$ cat config.mk
export PLATFORM = asap7
export DESIGN_NAME = alu_issue_ctrl
export DESIGN_NICKNAME = d
export VERILOG_FILES = /design/src/rtl/tinyalu_pkg.sv /design/src/rtl/alu_issue_ctrl_fifo.sv /design/src/rtl/alu_issue_ctrl.sv
export SDC_FILE = /design/constraint.sdc
export NUM_CORES = 1
export LEC_CHECK = 0
export BUFFER_PORTS_ARGS = -buffer_cell BUFx2_ASAP7_75t_R
export CAP_MARGIN = 20
export CORE_ASPECT_RATIO = 0.6
export CORE_MARGIN = 1.2
export CORE_UTILIZATION = 64
export CORNER = TC
export CTS_BUF_LIST = BUFx8_ASAP7_75t_R
export CTS_CLUSTER_DIAMETER = 8
export DETAILED_ROUTE_END_ITERATION = 8
export GPL_ROUTABILITY_DRIVEN = 1
export PLACE_DENSITY = 0.88
export SYNTH_ARGS = -nofsm -noshare
export SYNTH_HDL_FRONTEND = slang
export SYNTH_SLANG_ARGS = --single-unit
$ cat constraint.sdc
# times in ps, capacitances in fF
create_clock -name clk -period 780 [get_ports clk]
set_input_delay 39 -clock clk [delete_from_list [all_inputs] [get_ports clk]]
set_output_delay 39 -clock clk [all_outputs]
set_load 10 [all_outputs]
$ cat src/rtl/tinyalu_pkg.sv
// tinyalu_pkg: shared ALU opcode encoding plus the types used by the
// alu_issue_ctrl issue stage (instruction word, issue FSM states, NOP check).
package tinyalu_pkg;

  typedef enum logic [3:0] {
    op_nop   = 4'h0,
    op_add   = 4'h1,
    op_and   = 4'h2,
    op_xor   = 4'h3,
    op_mul   = 4'h4,
    op_sub   = 4'h5,
    op_load  = 4'h6,
    op_store = 4'h7,
    op_or    = 4'h8,
    op_shl   = 4'h9,
    op_shr   = 4'hA,
    op_not   = 4'hB,
    op_res1  = 4'hC,
    op_res2  = 4'hD,
    op_res3  = 4'hE,
    op_nop1  = 4'hF
  } alu_opcode_t;

  // Tag field is sized for the widest caller tag; narrower tags are zero-extended.
  localparam int unsigned ALU_TAG_W_MAX = 16;

  typedef struct packed {
    alu_opcode_t              op;
    logic [7:0]               a;
    logic [7:0]               b;
    logic [ALU_TAG_W_MAX-1:0] tag;
  } alu_instr_t;

  typedef enum logic [1:0] {
    IDLE,
    ISSUE,
    NOP,
    RESP
  } issue_state_t;

  function automatic logic is_nop_op(input alu_opcode_t op);
    return (op == op_nop) || (op == op_nop1);
  endfunction

endpackage

$ cat src/rtl/alu_issue_ctrl_fifo.sv
// alu_instr_fifo: synchronous show-ahead FIFO of alu_instr_t words.
// Head entry is visible on data_o whenever empty_o is low.
module alu_instr_fifo
  import tinyalu_pkg::*;
#(
  parameter int unsigned DEPTH = 4
) (
  input  logic                   clk,
  input  logic                   reset_n,
  input  logic                   push_i,
  input  alu_instr_t             data_i,
  input  logic                   pop_i,
  output alu_instr_t             data_o,
  output logic                   full_o,
  output logic                   empty_o,
  output logic [$clog2(DEPTH):0] count_o
);

  localparam int unsigned AW = $clog2(DEPTH);
  localparam logic [AW:0] FULL_CNT = (AW+1)'(DEPTH);

  alu_instr_t    mem_q [DEPTH];
  logic [AW-1:0] wr_ptr_q;
  logic [AW-1:0] rd_ptr_q;
  logic [AW:0]   count_q;
  logic          do_push;
  logic          do_pop;

  assign full_o  = (count_q == FULL_CNT);
  assign empty_o = (count_q == '0);
  assign count_o = count_q;
  assign data_o  = mem_q[rd_ptr_q];
  assign do_push = push_i && !full_o;
  assign do_pop  = pop_i && !empty_o;

  // Storage array: written on push, no reset needed.
  always_ff @(posedge clk) begin
    if (do_push) begin
      mem_q[wr_ptr_q] <= data_i;
    end
  end

  // Pointers and occupancy; simultaneous push and pop leave the count unchanged.
  always_ff @(posedge clk) begin
    if (!reset_n) begin
      wr_ptr_q <= '0;
      rd_ptr_q <= '0;
      count_q  <= '0;
    end else begin
      if (do_push) wr_ptr_q <= wr_ptr_q + AW'(1);
      if (do_pop)  rd_ptr_q <= rd_ptr_q + AW'(1);
      case ({do_push, do_pop})
        2'b10:   count_q <= count_q + (AW+1)'(1);
        2'b01:   count_q <= count_q - (AW+1)'(1);
        default: count_q <= count_q;
      endcase
    end
  end

endmodule

$ cat src/rtl/alu_issue_ctrl.sv
// alu_issue_ctrl: buffers {op,A,B,tag} instructions, issues them one at a
// time over the ALU start/done handshake and returns each result on a
// valid/ready response port. Counts responses flagged with an ALU error.
// Optional done watchdog: define ALU_ISSUE_TIMEOUT_EN.
module alu_issue_ctrl
  import tinyalu_pkg::*;
#(
  parameter int unsigned DEPTH          = 4,
  parameter int unsigned TAG_W          = 4,
  parameter int unsigned TIMEOUT_CYCLES = 64
) (
  input  logic                   clk,
  input  logic                   reset_n,
  input  logic                   in_valid,
  output logic                   in_ready,
  input  logic [3:0]             in_op,
  input  logic [7:0]             in_a,
  input  logic [7:0]             in_b,
  input  logic [TAG_W-1:0]       in_tag,
  output logic [7:0]             alu_a,
  output logic [7:0]             alu_b,
  output logic [3:0]             alu_op,
  output logic                   alu_start,
  input  logic                   alu_done,
  input  logic [15:0]            alu_result,
  input  logic                   alu_error,
  output logic                   rsp_valid,
  input  logic                   rsp_ready,
  output logic [15:0]            rsp_result,
  output logic                   rsp_error,
  output logic                   rsp_timeout,
  output logic [3:0]             rsp_op,
  output logic [TAG_W-1:0]       rsp_tag,
  output logic [$clog2(DEPTH):0] fifo_count,
  output logic                   busy,
  output logic [7:0]             err_cnt
);

  issue_state_t     state_q;
  logic [7:0]       alu_a_q;
  logic [7:0]       alu_b_q;
  alu_opcode_t      alu_op_q;
  logic             alu_start_q;
  logic [TAG_W-1:0] tag_q;
  logic             rsp_valid_q;
  logic [15:0]      rsp_result_q;
  logic             rsp_error_q;
  alu_opcode_t      rsp_op_q;
  logic [TAG_W-1:0] rsp_tag_q;
  logic [7:0]       err_cnt_q;

  alu_instr_t       push_word;
  alu_instr_t       head;
  logic             fifo_full;
  logic             fifo_empty;
  logic             fifo_push;
  logic             fifo_pop;
  logic             unused_head_tag;

  assign in_ready  = !fifo_full;
  assign fifo_push = in_valid && in_ready;
  assign fifo_pop  = (state_q == IDLE) && !fifo_empty;
  assign push_word = '{op: alu_opcode_t'(in_op), a: in_a, b: in_b,
                       tag: ALU_TAG_W_MAX'(in_tag)};
  assign unused_head_tag = ^head.tag;

  alu_instr_fifo #(
    .DEPTH (DEPTH)
  ) u_fifo (
    .clk     (clk),
    .reset_n (reset_n),
    .push_i  (fifo_push),
    .data_i  (push_word),
    .pop_i   (fifo_pop),
    .data_o  (head),
    .full_o  (fifo_full),
    .empty_o (fifo_empty),
    .count_o (fifo_count)
  );

`ifdef ALU_ISSUE_TIMEOUT_EN
  localparam int unsigned TMR_W = $clog2(TIMEOUT_CYCLES) + 1;
  localparam logic [TMR_W-1:0] TIMER_LAST = TMR_W'(TIMEOUT_CYCLES - 1);
  logic [TMR_W-1:0] timer_q;
  logic             rsp_timeout_q;
  assign rsp_timeout = rsp_timeout_q;
`else
  logic unused_timeout_cfg;
  assign unused_timeout_cfg = (TIMEOUT_CYCLES == 0);
  assign rsp_timeout = 1'b0;
`endif

  // Issue FSM: pop in IDLE, hold start through ISSUE/NOP, hold response in RESP.
  always_ff @(posedge clk) begin
    if (!reset_n) begin
      state_q      <= IDLE;
      alu_a_q      <= '0;
      alu_b_q      <= '0;
      alu_op_q     <= op_nop;
      alu_start_q  <= 1'b0;
      tag_q        <= '0;
      rsp_valid_q  <= 1'b0;
      rsp_result_q <= '0;
      rsp_error_q  <= 1'b0;
      rsp_op_q     <= op_nop;
      rsp_tag_q    <= '0;
      err_cnt_q    <= '0;
`ifdef ALU_ISSUE_TIMEOUT_EN
      timer_q       <= '0;
      rsp_timeout_q <= 1'b0;
`endif
    end else begin
      unique case (state_q)
        IDLE: begin
          if (!fifo_empty) begin
            alu_a_q     <= head.a;
            alu_b_q     <= head.b;
            alu_op_q    <= head.op;
            tag_q       <= head.tag[TAG_W-1:0];
            alu_start_q <= 1'b1;
            state_q     <= is_nop_op(head.op) ? NOP : ISSUE;
`ifdef ALU_ISSUE_TIMEOUT_EN
            timer_q     <= '0;
`endif
          end
        end
        ISSUE: begin
          if (alu_done) begin
            alu_start_q  <= 1'b0;
            rsp_valid_q  <= 1'b1;
            rsp_result_q <= alu_result;
            rsp_error_q  <= alu_error;
            rsp_op_q     <= alu_op_q;
            rsp_tag_q    <= tag_q;
            state_q      <= RESP;
`ifdef ALU_ISSUE_TIMEOUT_EN
            rsp_timeout_q <= 1'b0;
          end else if (timer_q == TIMER_LAST) begin
            alu_start_q   <= 1'b0;
            rsp_valid_q   <= 1'b1;
            rsp_result_q  <= '0;
            rsp_error_q   <= 1'b1;
            rsp_timeout_q <= 1'b1;
            rsp_op_q      <= alu_op_q;
            rsp_tag_q     <= tag_q;
            state_q       <= RESP;
          end else begin
            timer_q <= timer_q + TMR_W'(1);
`endif
          end
        end
        NOP: begin
          alu_start_q <= 1'b0;
          state_q     <= IDLE;
        end
        RESP: begin
          if (rsp_ready) begin
            rsp_valid_q <= 1'b0;
            if (rsp_error_q && (err_cnt_q != 8'hFF)) begin
              err_cnt_q <= err_cnt_q + 8'd1;
            end
            state_q <= IDLE;
          end
        end
        default: state_q <= IDLE;
      endcase
    end
  end

  assign alu_a      = alu_a_q;
  assign alu_b      = alu_b_q;
  assign alu_op     = alu_op_q;
  assign alu_start  = alu_start_q;
  assign rsp_valid  = rsp_valid_q;
  assign rsp_result = rsp_result_q;
  assign rsp_error  = rsp_error_q;
  assign rsp_op     = rsp_op_q;
  assign rsp_tag    = rsp_tag_q;
  assign err_cnt    = err_cnt_q;
  assign busy       = (state_q != IDLE) || (fifo_count != '0);

endmodule
=== Yosys cells after proc, flatten, opt, wreduce, memory -nomap -nowiden ===
Memory sizes are Yosys's and may differ from the RTL's. A register that Yosys moved wholly into a read port is not among the register bits.
Cells that the tools add are included.

* $add $sub $neg: 5
* Equal/unequal tests: 11
* Mux-type cells: 16
* Bitwise gates (word level): 1
* Reduce and logical (&&, ||, !) cells: 23

{| class="wikitable"
|+ Operators with widths
! cell !! number
|-
| 2-bit 2-to-1 mux || 6
|-
| 3-bit AND reduction || 4
|-
| 8-bit by 1-bit adder with 8-bit output, second input constant || 1
|-
| 8-bit inequality test, second input constant || 1
|-
| 2-bit case mux with 4 select lines || 1
|-
| 2-bit equality test, second input constant || 3
|-
| 1-bit 2-to-1 mux || 6
|-
| 2-bit inequality test, second input constant || 3
|-
| 3-bit case mux with 2 select lines || 1
|-
| 2-bit nonzero test || 3
|-
| 3-bit nonzero test || 2
|-
| 1-bit logical AND || 5
|-
| 2-bit by 1-bit adder with 2-bit output, second input constant || 2
|-
| 2-bit by 1-bit equality test with 1-bit output, second input constant || 2
|-
| 4-bit equality test, second input constant || 1
|-
| 4-bit zero test || 1
|-
| 2-bit AND reduction || 2
|-
| 3-bit by 1-bit adder with 3-bit output, second input constant || 1
|-
| 3-bit equality test, second input constant || 1
|-
| 3-bit zero test || 1
|-
| 1-bit case mux with 3 select lines || 1
|-
| 3-bit by 1-bit subtractor with 3-bit output, second input constant || 1
|-
| 1-bit zero test || 2
|-
| 2-bit zero test || 1
|-
| 3 further kinds || 4
|}

* Flip-flop bits (word level): 68
* RAM bits: 96
* Input bits: 46
* Word-level logic and storage cells: 72
* Memories: 1

{| class="wikitable"
|+ Memory list
! memory !! words !! bits a word !! rd ports !! clocked after memory_dff !! write ports !! RTL line !! source
|-
| u_fifo.mem_q || 4 || 24 || 1 || 1 || 1 || alu_issue_ctrl_fifo.sv:22 || <nowiki>alu_instr_t mem_q [DEPTH];</nowiki>
|}

=== Depth between registers and ports, before layout ===
Gate-level depths: netlist of the first run.

* Depth after elaboration: 6
* Gate-level depth with buffers: 7
* Depth with buffers taken out: 5

=== Cells and area by module ===
Synthesis of the first run repeated with hierarchy kept, for this count alone.

* Cells, all modules: 1135
* Area total of the unflattened synthesis: 140.857 µm²

{| class="wikitable"
|+ By module, submodules not included
! module !! times used !! cells each !! area an instance (µm²) !! sequential area each (µm²)
|-
| alu_instr_fifo || 1 || 836 || 102.862 || 44.615
|-
| alu_issue_ctrl || 1 || 299 || 37.995 || 17.788
|}

=== Worst setup path before layout of the first run ===
No wires, ideal clock.

* Path type: register to register
* Start: register u_fifo.count_q[1], in the netlist u_fifo.count_o[1]
* End: register (tool-made name)
* Setup time: 20.1 ps
* Arrival: 241.2 ps
* Slack: 518.7 ps
* Cell stages (with the launch flop): 7
* Cells stage by stage: DFFHQNx1 AND3x2 OR3x1 BUFx6f OR2x2 XOR2x2 AND2x2

{| class="wikitable"
|+ RTL lines
! what !! RTL line !! source
|-
| start, declared || alu_issue_ctrl_fifo.sv:25 || <nowiki>logic [AW:0] count_q;</nowiki>
|-
| start signal, assigned || alu_issue_ctrl_fifo.sv:53 || <nowiki>2'b10: count_q <= count_q + (AW+1)'(1);</nowiki>
|-
| start signal, assigned || alu_issue_ctrl_fifo.sv:54 || <nowiki>2'b01: count_q <= count_q - (AW+1)'(1);</nowiki>
|-
| start signal, assigned || alu_issue_ctrl_fifo.sv:55 || <nowiki>default: count_q <= count_q;</nowiki>
|}

==> flow_metrics.env, run 1 <==
export IMPL_drive_gt1_share_pct=32.3
export IMPL_area_delta_synth_final_pct=9.58
export IMPL_r2r_cells=5
export IMPL_slew_headroom_pct=23.2
export IMPL_whs_path_depth=2
export IMPL_layout_nets=943
export IMPL_cts_sinks=166
export IMPL_min_delay_start="in_op[1]"
export IMPL_placed_cell_area_sq_um=110
export IMPL_maxSlewViolCount=0
export IMPL_cp_start_kind="flop"
export IMPL_netlist_area_sq_um=106
export IMPL_syn_nets=853
export IMPL_synth_seq_cells=166
export IMPL_core_area_sq_um=161
export IMPL_cts_root_buf="BUFx8"
export IMPL_required_ps=830
export IMPL_fin_skew_ps=5.31
export IMPL_die_area_sq_um=235
export IMPL_die_w_um=19.0
export IMPL_postSynthCellCount=807
export IMPL_cp_max_fo=34
export IMPL_vias=7253
export IMPL_diodes=0
export IMPL_cts_htree_levels=4
export IMPL_drcViolationCount=0
export IMPL_fill_cells=704
export IMPL_cap_violations=0
export IMPL_yosys_warnings=1
export IMPL_mostFrequentLayoutCells="DFFHQNx1 (165), BUFx2 (126), INVx1 (109), AO21x1 (101), NOR2x1 (97)"
export IMPL_slowest_delay_ps=150
export IMPL_rsz0062_at_grt="no"
export IMPL_run_status="complete, no violations"
export IMPL_avgSynthCellArea_sq_um=0.131
export IMPL_hold_violations=0
export IMPL_drt_iter0_drc=183
export IMPL_cts_buffers_inserted=17
export IMPL_synth_seq_area_share_pct=45.7
export IMPL_r2r_start="state_q[0]$_SDFFE_PN0P_"
export IMPL_drt_pass1_iterations=4
export IMPL_cp_cell_sequence="INVx1, OR3x1, OR2x2, XOR2x2, AND2x2"
export IMPL_critPathTopFamily="simple AND/OR/NAND/NOR gates"
export IMPL_crit_path_end_kind="flop"
export IMPL_synth_distinct_cells=34
export IMPL_grt_pass1_wl_um=3180
export IMPL_worstMarginPinSlew_ps=246
export IMPL_gr_total_overflow=0
export IMPL_hold_path_class="input port to flop"
export IMPL_layout_worst_path_cycle_share_pct=59.7
export IMPL_ir_drop_mv=4.43
export IMPL_critPathBufInv=1
export IMPL_critPathArrivalTime_ps=516
export IMPL_cpMaxStageDelayCell="DFFHQNx1"
export IMPL_top_level_ports=107
export IMPL_cellLeakagePower_nw=97.1
export IMPL_routed_wl_um=1990
export IMPL_setup_tns_ps=0
export IMPL_numPortBuffers=105
export IMPL_ctsLongestPathBuffers=2
export IMPL_critical_path_class="flop to flop"
export IMPL_grt_max_degree=65
export IMPL_grt_usage_pct=10.3
export IMPL_clk_latency_ps=65
export IMPL_die_h_um=12.4
export IMPL_dp_hpwl_um=1300
export IMPL_reg2reg_slack_ps=314
export IMPL_power_density_nw_per_um2=9480
export IMPL_start_util_pct=66.0
export IMPL_grt_pass1_vias=6693
export IMPL_final_common_cell="DFFHQNx1"
export IMPL_rows=36
export IMPL_gp_congestion=0.537
export IMPL_fmax_mhz=2150
export IMPL_wl_per_cell_um=2.03
export IMPL_vias_per_cell=7.39
export IMPL_finalSetupViolCount=0
export IMPL_postLayoutCellArea_sq_um=116
export IMPL_finalCriticalPeriod_ps=466
export IMPL_drtAntennaViolNets=0
export IMPL_clkTransAtPathRegs_ps=17
export IMPL_cts_tree="done"
export IMPL_whs_endpoint="u_fifo.mem_q[3][21]$_DFFE_PP_"
==> area by class of cell <==
cell class / count / area, sq um / area share [%]
flip-flops and latches: 166 / 48.4 / 41.7
multi-input cells: 469 / 46.5 / 40.1
repair buffers: 130 / 9.54 / 8.21
inverters: 112 / 4.94 / 4.26
clock buffers: 21 / 3.67 / 3.16
well taps: 72 / 2.10 / 1.81
clock inverters: 10 / 0.875 / 0.753
tie cells: 1 / 0.0437 / 0.0377
==> synth_stat cells <==
library cell | number | share of area [%]
AND2x2 | 13 | 1.1
AND3x1 | 17 | 1.4
AND3x2 | 2 | 0.19
AND3x4 | 1 | 0.19
AND4x1 | 3 | 0.29
AO211x2 | 8 | 1.8
AO21x1 | 101 | 8.3
AO32x1 | 1 | 0.11
AOI211x1 | 5 | 0.83
AOI21x1 | 3 | 0.33
AOI22x1 | 3 | 0.41
BUFx12f | 1 | 0.25
BUFx2 | 28 | 1.9
BUFx3 | 10 | 0.83
BUFx4f | 1 | 0.11
BUFx6f | 19 | 2.6
DFFHQNx1 | 166 | 46
INVx1 | 109 | 4.5
INVx2 | 3 | 0.17
NAND2x1 | 47 | 3.9
NAND2x2 | 1 | 0.14
NOR2x1 | 97 | 8.0
NOR3x1 | 1 | 0.15
OA211x2 | 88 | 9.7
OA21x2 | 7 | 0.67
OAI21x1 | 4 | 0.44
OR2x2 | 5 | 0.41
OR3x1 | 51 | 4.2
OR4x1 | 4 | 0.39
OR5x1 | 2 | 0.22
TIELOx1 | 1 | 0.041
XNOR2x1 | 1 | 0.17
XNOR2x2 | 3 | 0.45
XOR2x2 | 1 | 0.15
==> metal layers <==
layer / share of wire [%] / GRT usage, % / up-vias / routed length [um]
M1: - / - / 2855 / -
M2: 37 / 23.4 / 3778 / 730
M3: 48 / 20.7 / 527 / 958
M4: 12 / 3.48 / 93 / 235
M5: 3.5 / 2.76 / 0 / 69
M6: 0 / 0 / 0 / 0
M7: 0 / 0 / - / 0
==> power breakdown <==
group          switching [mW]  total [mW]  internal [mW]
Clock                  0.0936       0.191         0.0970
Sequential             0.0728       0.476          0.403
Combinational           0.235       0.435          0.200
Total                   0.401        1.10          0.699
==> through the flow <==
stage | worst slack (ps) | util, % | std cells | power [mW] | hold slack [ps]
after CTS | 320 | 71.5 | 964 | 1.10 | 0.0293
after floorplan | 519 | - | 807 | 0.873 | 47.2
after global placement | 331 | 68.5 | 929 | 0.903 | 56.7
after detailed placement | 319 | 68.5 | 929 | 0.913 | 58.5
after global routing | 294 | 72.3 | 981 | 1.13 | 0.289
final | 314 | 72.3 | 981 | 1.10 | 2.12
==> registers in the layout (all words and copies together), names as in the netlist, named ones only <==
name / flops
u_fifo.rd_ptr_q: 2
err_cnt: 8
u_fifo.wr_ptr_q: 2
alu_start: 1
u_fifo.mem_q: 96
rsp_valid: 1
u_fifo.count_o: 3
alu_a: 8
alu_b: 8
rsp_op: 4
state_q: 2
tag_q: 4
alu_op: 4
rsp_error: 1
rsp_result: 16
rsp_tag: 4
==> cells by family after synthesis <==
family | share of synthesized area (%)
other | 0.0413
and+or+nand+nor | 20.6
xor gates and xnor gates | 0.770
AOI/OAI and AO/OA | 22.6
DFF | 45.7
buffers and inverters | 10.4
==> timing repair <==
item                                   in CTS  in global routing
setup buffers                               0                  0
resized for setup                           0                  0
hold buffers                                4                 17
endpoints found under the hold margin      14                 45
==> worst max-delay path by stage <==
stage                                               from                         endpoint  slack [ps]  cells past startpoint
after detailed placement         state_q[0]$_SDFFE_PN0P_  u_fifo.rd_ptr_q[1]$_SDFFE_PN0P_         319                      5
after global placement           state_q[0]$_SDFFE_PN0P_  u_fifo.rd_ptr_q[1]$_SDFFE_PN0P_         331                      5
after global routing             state_q[0]$_SDFFE_PN0P_                             flop         294                      5
after floorplan           u_fifo.count_o[1]$_SDFFE_PN0P_                             flop         519                      6
final                            state_q[0]$_SDFFE_PN0P_                             flop         314                      5
after CTS                        state_q[0]$_SDFFE_PN0P_                             flop         320                      5
Power figures use the tool's default switching activity.
==> run 2: changes to the inputs <==
--- a/config.mk
+++ b/config.mk
@@ -9,13 +9,13 @@
 export CAP_MARGIN = 20
 export CORE_ASPECT_RATIO = 0.6
 export CORE_MARGIN = 1.2
-export CORE_UTILIZATION = 64
+export CORE_UTILIZATION = 60
 export CORNER = TC
 export CTS_BUF_LIST = BUFx8_ASAP7_75t_R
 export CTS_CLUSTER_DIAMETER = 8
 export DETAILED_ROUTE_END_ITERATION = 8
 export GPL_ROUTABILITY_DRIVEN = 1
-export PLACE_DENSITY = 0.88
+export PLACE_DENSITY = 0.84
 export SYNTH_ARGS = -nofsm -noshare
 export SYNTH_HDL_FRONTEND = slang
 export SYNTH_SLANG_ARGS = --single-unit
==> constraint.sdc (replaced) <==
# times in ps, capacitances in fF
create_clock -name clk -period 490 [get_ports clk]
set_input_delay 24.5 -clock clk [delete_from_list [all_inputs] [get_ports clk]]
set_output_delay 24.5 -clock clk [all_outputs]
set_load 10 [all_outputs]
==> run 2 against run 1 <==
Register-to-register slack got worse by 180 ps; sequential share of layout area is 0.30 points lower; highest routed layer unchanged; clock-buffer cell count decreased by 3; die area increased by 5.6%; design area rose by 0.72%; sequential power grew 56%.
==> flow_metrics.env, run 2 (synthesis gave the netlist of run 1 again) <==
export IMPL_cts_tree="done"
export IMPL_r2r_start="u_fifo.count_o[1]$_SDFFE_PN0P_"
export IMPL_gp_congestion=0.567
export IMPL_regMostFlops="u_fifo.mem_q"
export IMPL_cellLeakagePower_nw=98.2
export IMPL_fin_total_pwr_mw=1.74
export IMPL_cts_root_buf="BUFx8"
export IMPL_start_util_pct=62.2
export IMPL_cp_startpoint="u_fifo.count_o[1]$_SDFFE_PN0P_"
export IMPL_multi_input_area_sq_um=46.5
export IMPL_slew_headroom_pct=37.9
export IMPL_hold_path_class="input port to flop"
export IMPL_setup_tns_ps=0
export IMPL_mostFrequentLayoutCells="DFFHQNx1 (165), BUFx2 (134), INVx1 (112), AO21x1 (101), NOR2x1 (97)"
export IMPL_area_sequential_sq_um=48.4
export IMPL_drtAntennaViolNets=0
export IMPL_vias=7347
export IMPL_cp_start_kind="flop"
export IMPL_cap_violations=0
export IMPL_clk_latency_ps=65
export IMPL_drt_iter0_drc=229
export IMPL_vias_per_cell=7.38
export IMPL_grt_usage_pct=9.92
export IMPL_power_density_nw_per_um2=14900
export IMPL_die_area_sq_um=248
export IMPL_rows=37
export IMPL_ir_drop_mv=4.06
export IMPL_top_level_ports=107
export IMPL_fin_skew_ps=5.10
export IMPL_r2r_cells=6
export IMPL_drcViolationCount=0
export IMPL_critical_path_class="flop to flop"
export IMPL_layout_nets=955
export IMPL_worstMarginPinSlew_ps=199
export IMPL_fin_ws_ps=138
export IMPL_whs_path_depth=3
export IMPL_fill_cells=797
export IMPL_gr_total_overflow=0
export IMPL_diodes=0
export IMPL_cp_max_fo=34
export IMPL_maxSlewViolCount=0
export IMPL_cts_sinks=166
export IMPL_required_ps=549
export IMPL_cts_resized_gates=0
export IMPL_clkTransAtPathRegs_ps=19
export IMPL_ctsLongestPathBuffers=2
export IMPL_cts_buffers_inserted=17
export IMPL_largest_reg_flops=96
export IMPL_grt_pass1_wl_um=3260
export IMPL_post_cts_setup_buffer_count=0
export IMPL_finalCriticalPeriod_ps=352
export IMPL_final_common_cell="DFFHQNx1"
export IMPL_grt_max_degree=65
export IMPL_crit_path_end_kind="flop"
export IMPL_placed_cell_area_sq_um=111
export IMPL_rsz0062_at_grt="no"
export IMPL_postLayoutCellArea_sq_um=117
export IMPL_layout_worst_path_cycle_share_pct=71.9
export IMPL_numPortBuffers=105
export IMPL_hold_violations=0
export IMPL_post_route_util_pct=68.6
export IMPL_die_h_um=12.7
export IMPL_grt_pass1_vias=6850
export IMPL_cts_htree_levels=4
export IMPL_area_delta_synth_final_pct=10.4
export IMPL_dp_hpwl_um=1360
export IMPL_drt_pass1_iterations=4
export IMPL_routed_wl_um=2010
export IMPL_wl_per_cell_um=2.02
export IMPL_fmax_mhz=2840
export IMPL_core_area_sq_um=170
export IMPL_drive_gt1_share_pct=33.0
export IMPL_finalSetupViolCount=0
export IMPL_die_w_um=19.6
export IMPL_critPathArrivalTime_ps=412
export IMPL_min_delay_start="in_a[1]"
export IMPL_run_status="complete, no violations"
export IMPL_preCtsSetupSlack_ps=157
## run 2: cell count changes in the layout (fill, tap and decap cells not counted), sizes merged
cell,change
BUF,+9
INV,+4
## run 2: final timing paths
kind | end | slack [ps]
max | u_fifo.mem_q[2][18]$_DFFE_PP_ | 138
min | u_fifo.mem_q[0][13]$_DFFE_PP_ | 2
max reg2reg | u_fifo.mem_q[2][18]$_DFFE_PP_ | 138
min reg2reg | err_cnt[7]$_SDFFE_PN0P_ | 59
## run 2: where the power goes
group / internal [mW] / leakage [nW] / switching, mW
Sequential: 0.641 / 37.8 / 0.102
Combinational: 0.320 / 54.9 / 0.390
Clock: 0.136 / 5.45 / 0.151
## run 2: final cells by class
type                       instances  share of cell area, %
tie                                1                 0.0374
inverter                         112                   4.23
clock buffer                      18                   2.69
multi-input combinational        469                   39.8
clock inverter                    14                  0.910
timing repair buffer             142                   9.10
tap                               74                   1.84
sequential                       166                   41.4
## run 2: worst max-delay path, stage by stage (launching register included)
cell	delay, ps
DFFHQNx1	77
NAND2x2	28
OA21x2	38
AND3x1	82
BUFx6f	51
NOR2x1	23
AO21x1	25
## run 2: routing by layer
| metal | track usage (%) | wire [um] | up-vias |
|---|---|---|---|
| M5 | 3.25 | 79 | 0 |
| M1 | - | - | 2880 |
| M3 | 18.4 | 916 | 497 |
| M2 | 24.2 | 807 | 3865 |
| M4 | 2.79 | 207 | 105 |
| M7 | 0 | 0 | - |
| M6 | 0 | 0 | 0 |
## run 2: through the flow
step / cells / hold WS [ps]
floorplan: 807 / 32.7
global placement: 935 / 54.1
detailed placement: 935 / 54.4
CTS: 993 / 0.348
global route: 996 / 0.000805
finish: 996 / 2.37
## run 2: repair_timing
item | 4_1_cts | 5_1_grt
endpoints found under the hold margin | 96 | 5
hold buffers | 26 | 3
setup endpoints to repair | 0 | 0
==> run 3: changes to the inputs <==
--- a/config.mk
+++ b/config.mk
@@ -5,6 +5,7 @@
 export SDC_FILE = /design/constraint.sdc
 export NUM_CORES = 1
 export LEC_CHECK = 0
+export ABC_AREA = 1
 export BUFFER_PORTS_ARGS = -buffer_cell BUFx2_ASAP7_75t_R
 export CAP_MARGIN = 20
 export CORE_ASPECT_RATIO = 0.6
==> constraint.sdc (replaced) <==
# times in ps, capacitances in fF
create_clock -name clk -period 358 [get_ports clk]
set_input_delay 17.9 -clock clk [delete_from_list [all_inputs] [get_ports clk]]
set_output_delay 17.9 -clock clk [all_outputs]
set_load 10 [all_outputs]
==> run 3 against run 2 <==
Combinational power grew 75%; critical path type unchanged; hold slack gained 0.87 ps; synthesized cell count grew 3.1%; clock skew grew 0.12 ps; design area grew 6.9%; utilization grew 4.0 points; final cell count grew 9.8%; non-clock buffer count grew 68; sequential share of layout area shrank 2.7 points; via count grew 3.2%.
==> flow_metrics.env, run 3 <==
export IMPL_netlist_area_sq_um=108
export IMPL_dp_hpwl_um=1320
export IMPL_final_common_cell="BUFx2"
export IMPL_start_util_pct=62.7
export IMPL_die_h_um=12.8
export IMPL_grt_pass1_wl_um=3380
export IMPL_gp_congestion=0.519
export IMPL_drt_pass1_iterations=3
export IMPL_drcViolationCount=0
export IMPL_cap_violations=0
export IMPL_ys_flop_type="DFFHQNx1"
export IMPL_cp_start_kind="flop"
export IMPL_cts_root_buf="BUFx8"
export IMPL_wl_m3_um=957
export IMPL_grt_pass1_vias=7116
export IMPL_yosys_warnings=1
export IMPL_cts_htree_levels=4
export IMPL_synth_most_common_cell="DFFHQNx1"
export IMPL_synth_top_area_share_pct=44.9
export IMPL_rows=37
export IMPL_vias=7583
export IMPL_grt_usage_pct=10.1
export IMPL_crit_path_end_kind="flop"
export IMPL_diodes=0
export IMPL_gr_total_overflow=0
export IMPL_grt_max_degree=49
export IMPL_wl_m4_um=197
export IMPL_rsz0062_at_grt="no"
export IMPL_core_area_sq_um=172
export IMPL_ir_drop_mv=6.94
export IMPL_avgSynthCellArea_sq_um=0.130
export IMPL_layout_nets=1053
export IMPL_clkTransAtPathRegs_ps=18
export IMPL_drtAntennaViolNets=0
export IMPL_synth_seq_area_share_pct=44.9
export IMPL_cts_sinks=166
export IMPL_postLayoutCellArea_sq_um=125
export IMPL_run_status="complete, no violations"
export IMPL_whs_path_depth=3
export IMPL_regMostFlops="u_fifo.mem_q"
export IMPL_hold_path_class="input port to flop"
export IMPL_cp_max_fo=11
export IMPL_synth_area_leader_cell="DFFHQNx1"
export IMPL_drt_iter0_drc=150
export IMPL_setup_tns_ps=0
export IMPL_critical_path_class="flop to flop"
export IMPL_power_density_nw_per_um2=21800
export IMPL_finalSetupViolCount=0
export IMPL_die_area_sq_um=252
export IMPL_required_ps=413
export IMPL_postSynthCellCount=832
export IMPL_numPortBuffers=105
export IMPL_syn_nets=878
export IMPL_cts_resized_gates=0
export IMPL_placed_cell_area_sq_um=114
export IMPL_ys_async_sr_fraction_pct=0
export IMPL_cts_buffers_inserted=17
export IMPL_hold_violations=0
export IMPL_vias_per_cell=6.93
export IMPL_finalCriticalPeriod_ps=317
export IMPL_cts_hold_fix_buffers=85
export IMPL_ctsLongestPathBuffers=2
export IMPL_worstMarginPinSlew_ps=152
export IMPL_post_cts_setup_buffer_count=0
export IMPL_mostFrequentLayoutCells="BUFx2 (193), DFFHQNx1 (165), OA21x2 (137), INVx1 (111), AO21x1 (109)"
export IMPL_clk_latency_ps=65
export IMPL_routed_wl_um=2060
export IMPL_maxSlewViolCount=0
export IMPL_synth_seq_cells=166
export IMPL_synth_area_top_cells="DFFHQNx1 (45%), OA21x2 (13%), AO21x1 (8.8%), NAND2x1 (7.6%), NOR2x1 (4.8%)"
export IMPL_synth_distinct_cells=26
export IMPL_synthTopCellsByCount="DFFHQNx1 (166), OA21x2 (137), AO21x1 (109), INVx1 (109), NAND2x1 (94)"
export IMPL_r2r_cells=9
export IMPL_top_level_ports=107
export IMPL_fmax_mhz=3160
export IMPL_cellLeakagePower_nw=109
export IMPL_m2_length_um=827
export IMPL_layout_worst_path_cycle_share_pct=88.5
export IMPL_cts_tree="done"
export IMPL_wl_per_cell_um=1.88
export IMPL_area_delta_synth_final_pct=15.9
export IMPL_fin_skew_ps=5.22
export IMPL_largest_reg_flops=96
export IMPL_slew_headroom_pct=52.5
export IMPL_critPathArrivalTime_ps=371
export IMPL_die_w_um=19.7
export IMPL_drive_gt1_share_pct=38.5
-- run 3: cell types whose count changed after synthesis, sizes merged, moves of 7 or more --
cell,change
AND2,-8
AND3,+7
AO21,+8
AO211,-8
AOI21,+9
AOI211,+15
NAND2,+49
NOR2,-38
OA21,+130
OA211,-88
OAI21,+13
OR3,-44
-- run 3: kinds of logic after synthesis --
family / share of synthesized area, %
other cells: 0.0405
flops: 44.9
xor+xnor: 0.149
compound gates: 29.0
simple gates: 16.2
buf+inv: 9.69
-- run 3: cell type report --
class / count / area (sq um)
multi-input cells: 499 / 49.0
flip-flops and latches: 166 / 48.4
fillers: 870 / 47.1
repair buffers: 210 / 16.0
inverters: 112 / 4.96
clock buffers: 17 / 2.97
well taps: 74 / 2.16
clock inverters: 15 / 1.53
tie cells: 1 / 0.0437
-- run 3: routing by layer --
| layer | share of wire (%) | vias to the layer above | global-route usage, % |
|---|---|---|---|
| M1 | - | 3051 | - |
| M2 | 40 | 4015 | 24.6 |
| M3 | 47 | 413 | 19.3 |
| M4 | 9.6 | 104 | 3.04 |
| M5 | 3.6 | 0 | 2.73 |
| M6 | 0 | 0 | 0 |
| M7 | 0 | - | 0 |
-- run 3: final timing paths --
| path | slack [ps] | startpoint | to |
|---|---|---|---|
| worst max-delay path | 41 | err_cnt[0]$_SDFFE_PN0P_ | err_cnt[1]$_SDFFE_PN0P_ |
| worst min-delay path | 3 | in_valid | u_fifo.wr_ptr_q[0]$_SDFFE_PN0P_ |
| worst max register to register | 41 | err_cnt[0]$_SDFFE_PN0P_ | err_cnt[1]$_SDFFE_PN0P_ |
| worst min register to register | 54 | rsp_tag[0]$_SDFFE_PN0P_ | rsp_tag[0]$_SDFFE_PN0P_ |
-- run 3: stage by stage --
stage                     util [%]  worst slack [ps]  power (mW)  hold slack, ps  instances
final                         72.7              41.3        2.73            3.24       1094
after global routing          72.7              26.4        2.81            1.29       1094
after CTS                     72.5              42.5        2.73           0.103       1091
after detailed placement      66.3              38.0        2.33            45.4        974
after global placement        66.3              41.5        2.32            45.2        974
after floorplan                  -              60.3        2.18            28.7        832
-- run 3: worst max-delay path, stage by stage (launching register included) --
cell      delay [ps]
DFFHQNx1          71
NOR2x1            25
NAND2x1           20
NOR2x1            30
NAND2x2           21
OAI21x1           51
INVx1             34
NAND2x1           26
NAND2x1           13
NOR2x1            12
-- run 3: where the power goes --
part / leakage [nW] / total (mW) / switching, mW / internal (mW)
clock: 5.61 / 0.401 / 0.219 / 0.182
sequential: 37.5 / 1.09 / 0.146 / 0.946
combinational: 66.2 / 1.24 / 0.711 / 0.525
total: 109 / 2.73 / 1.08 / 1.65
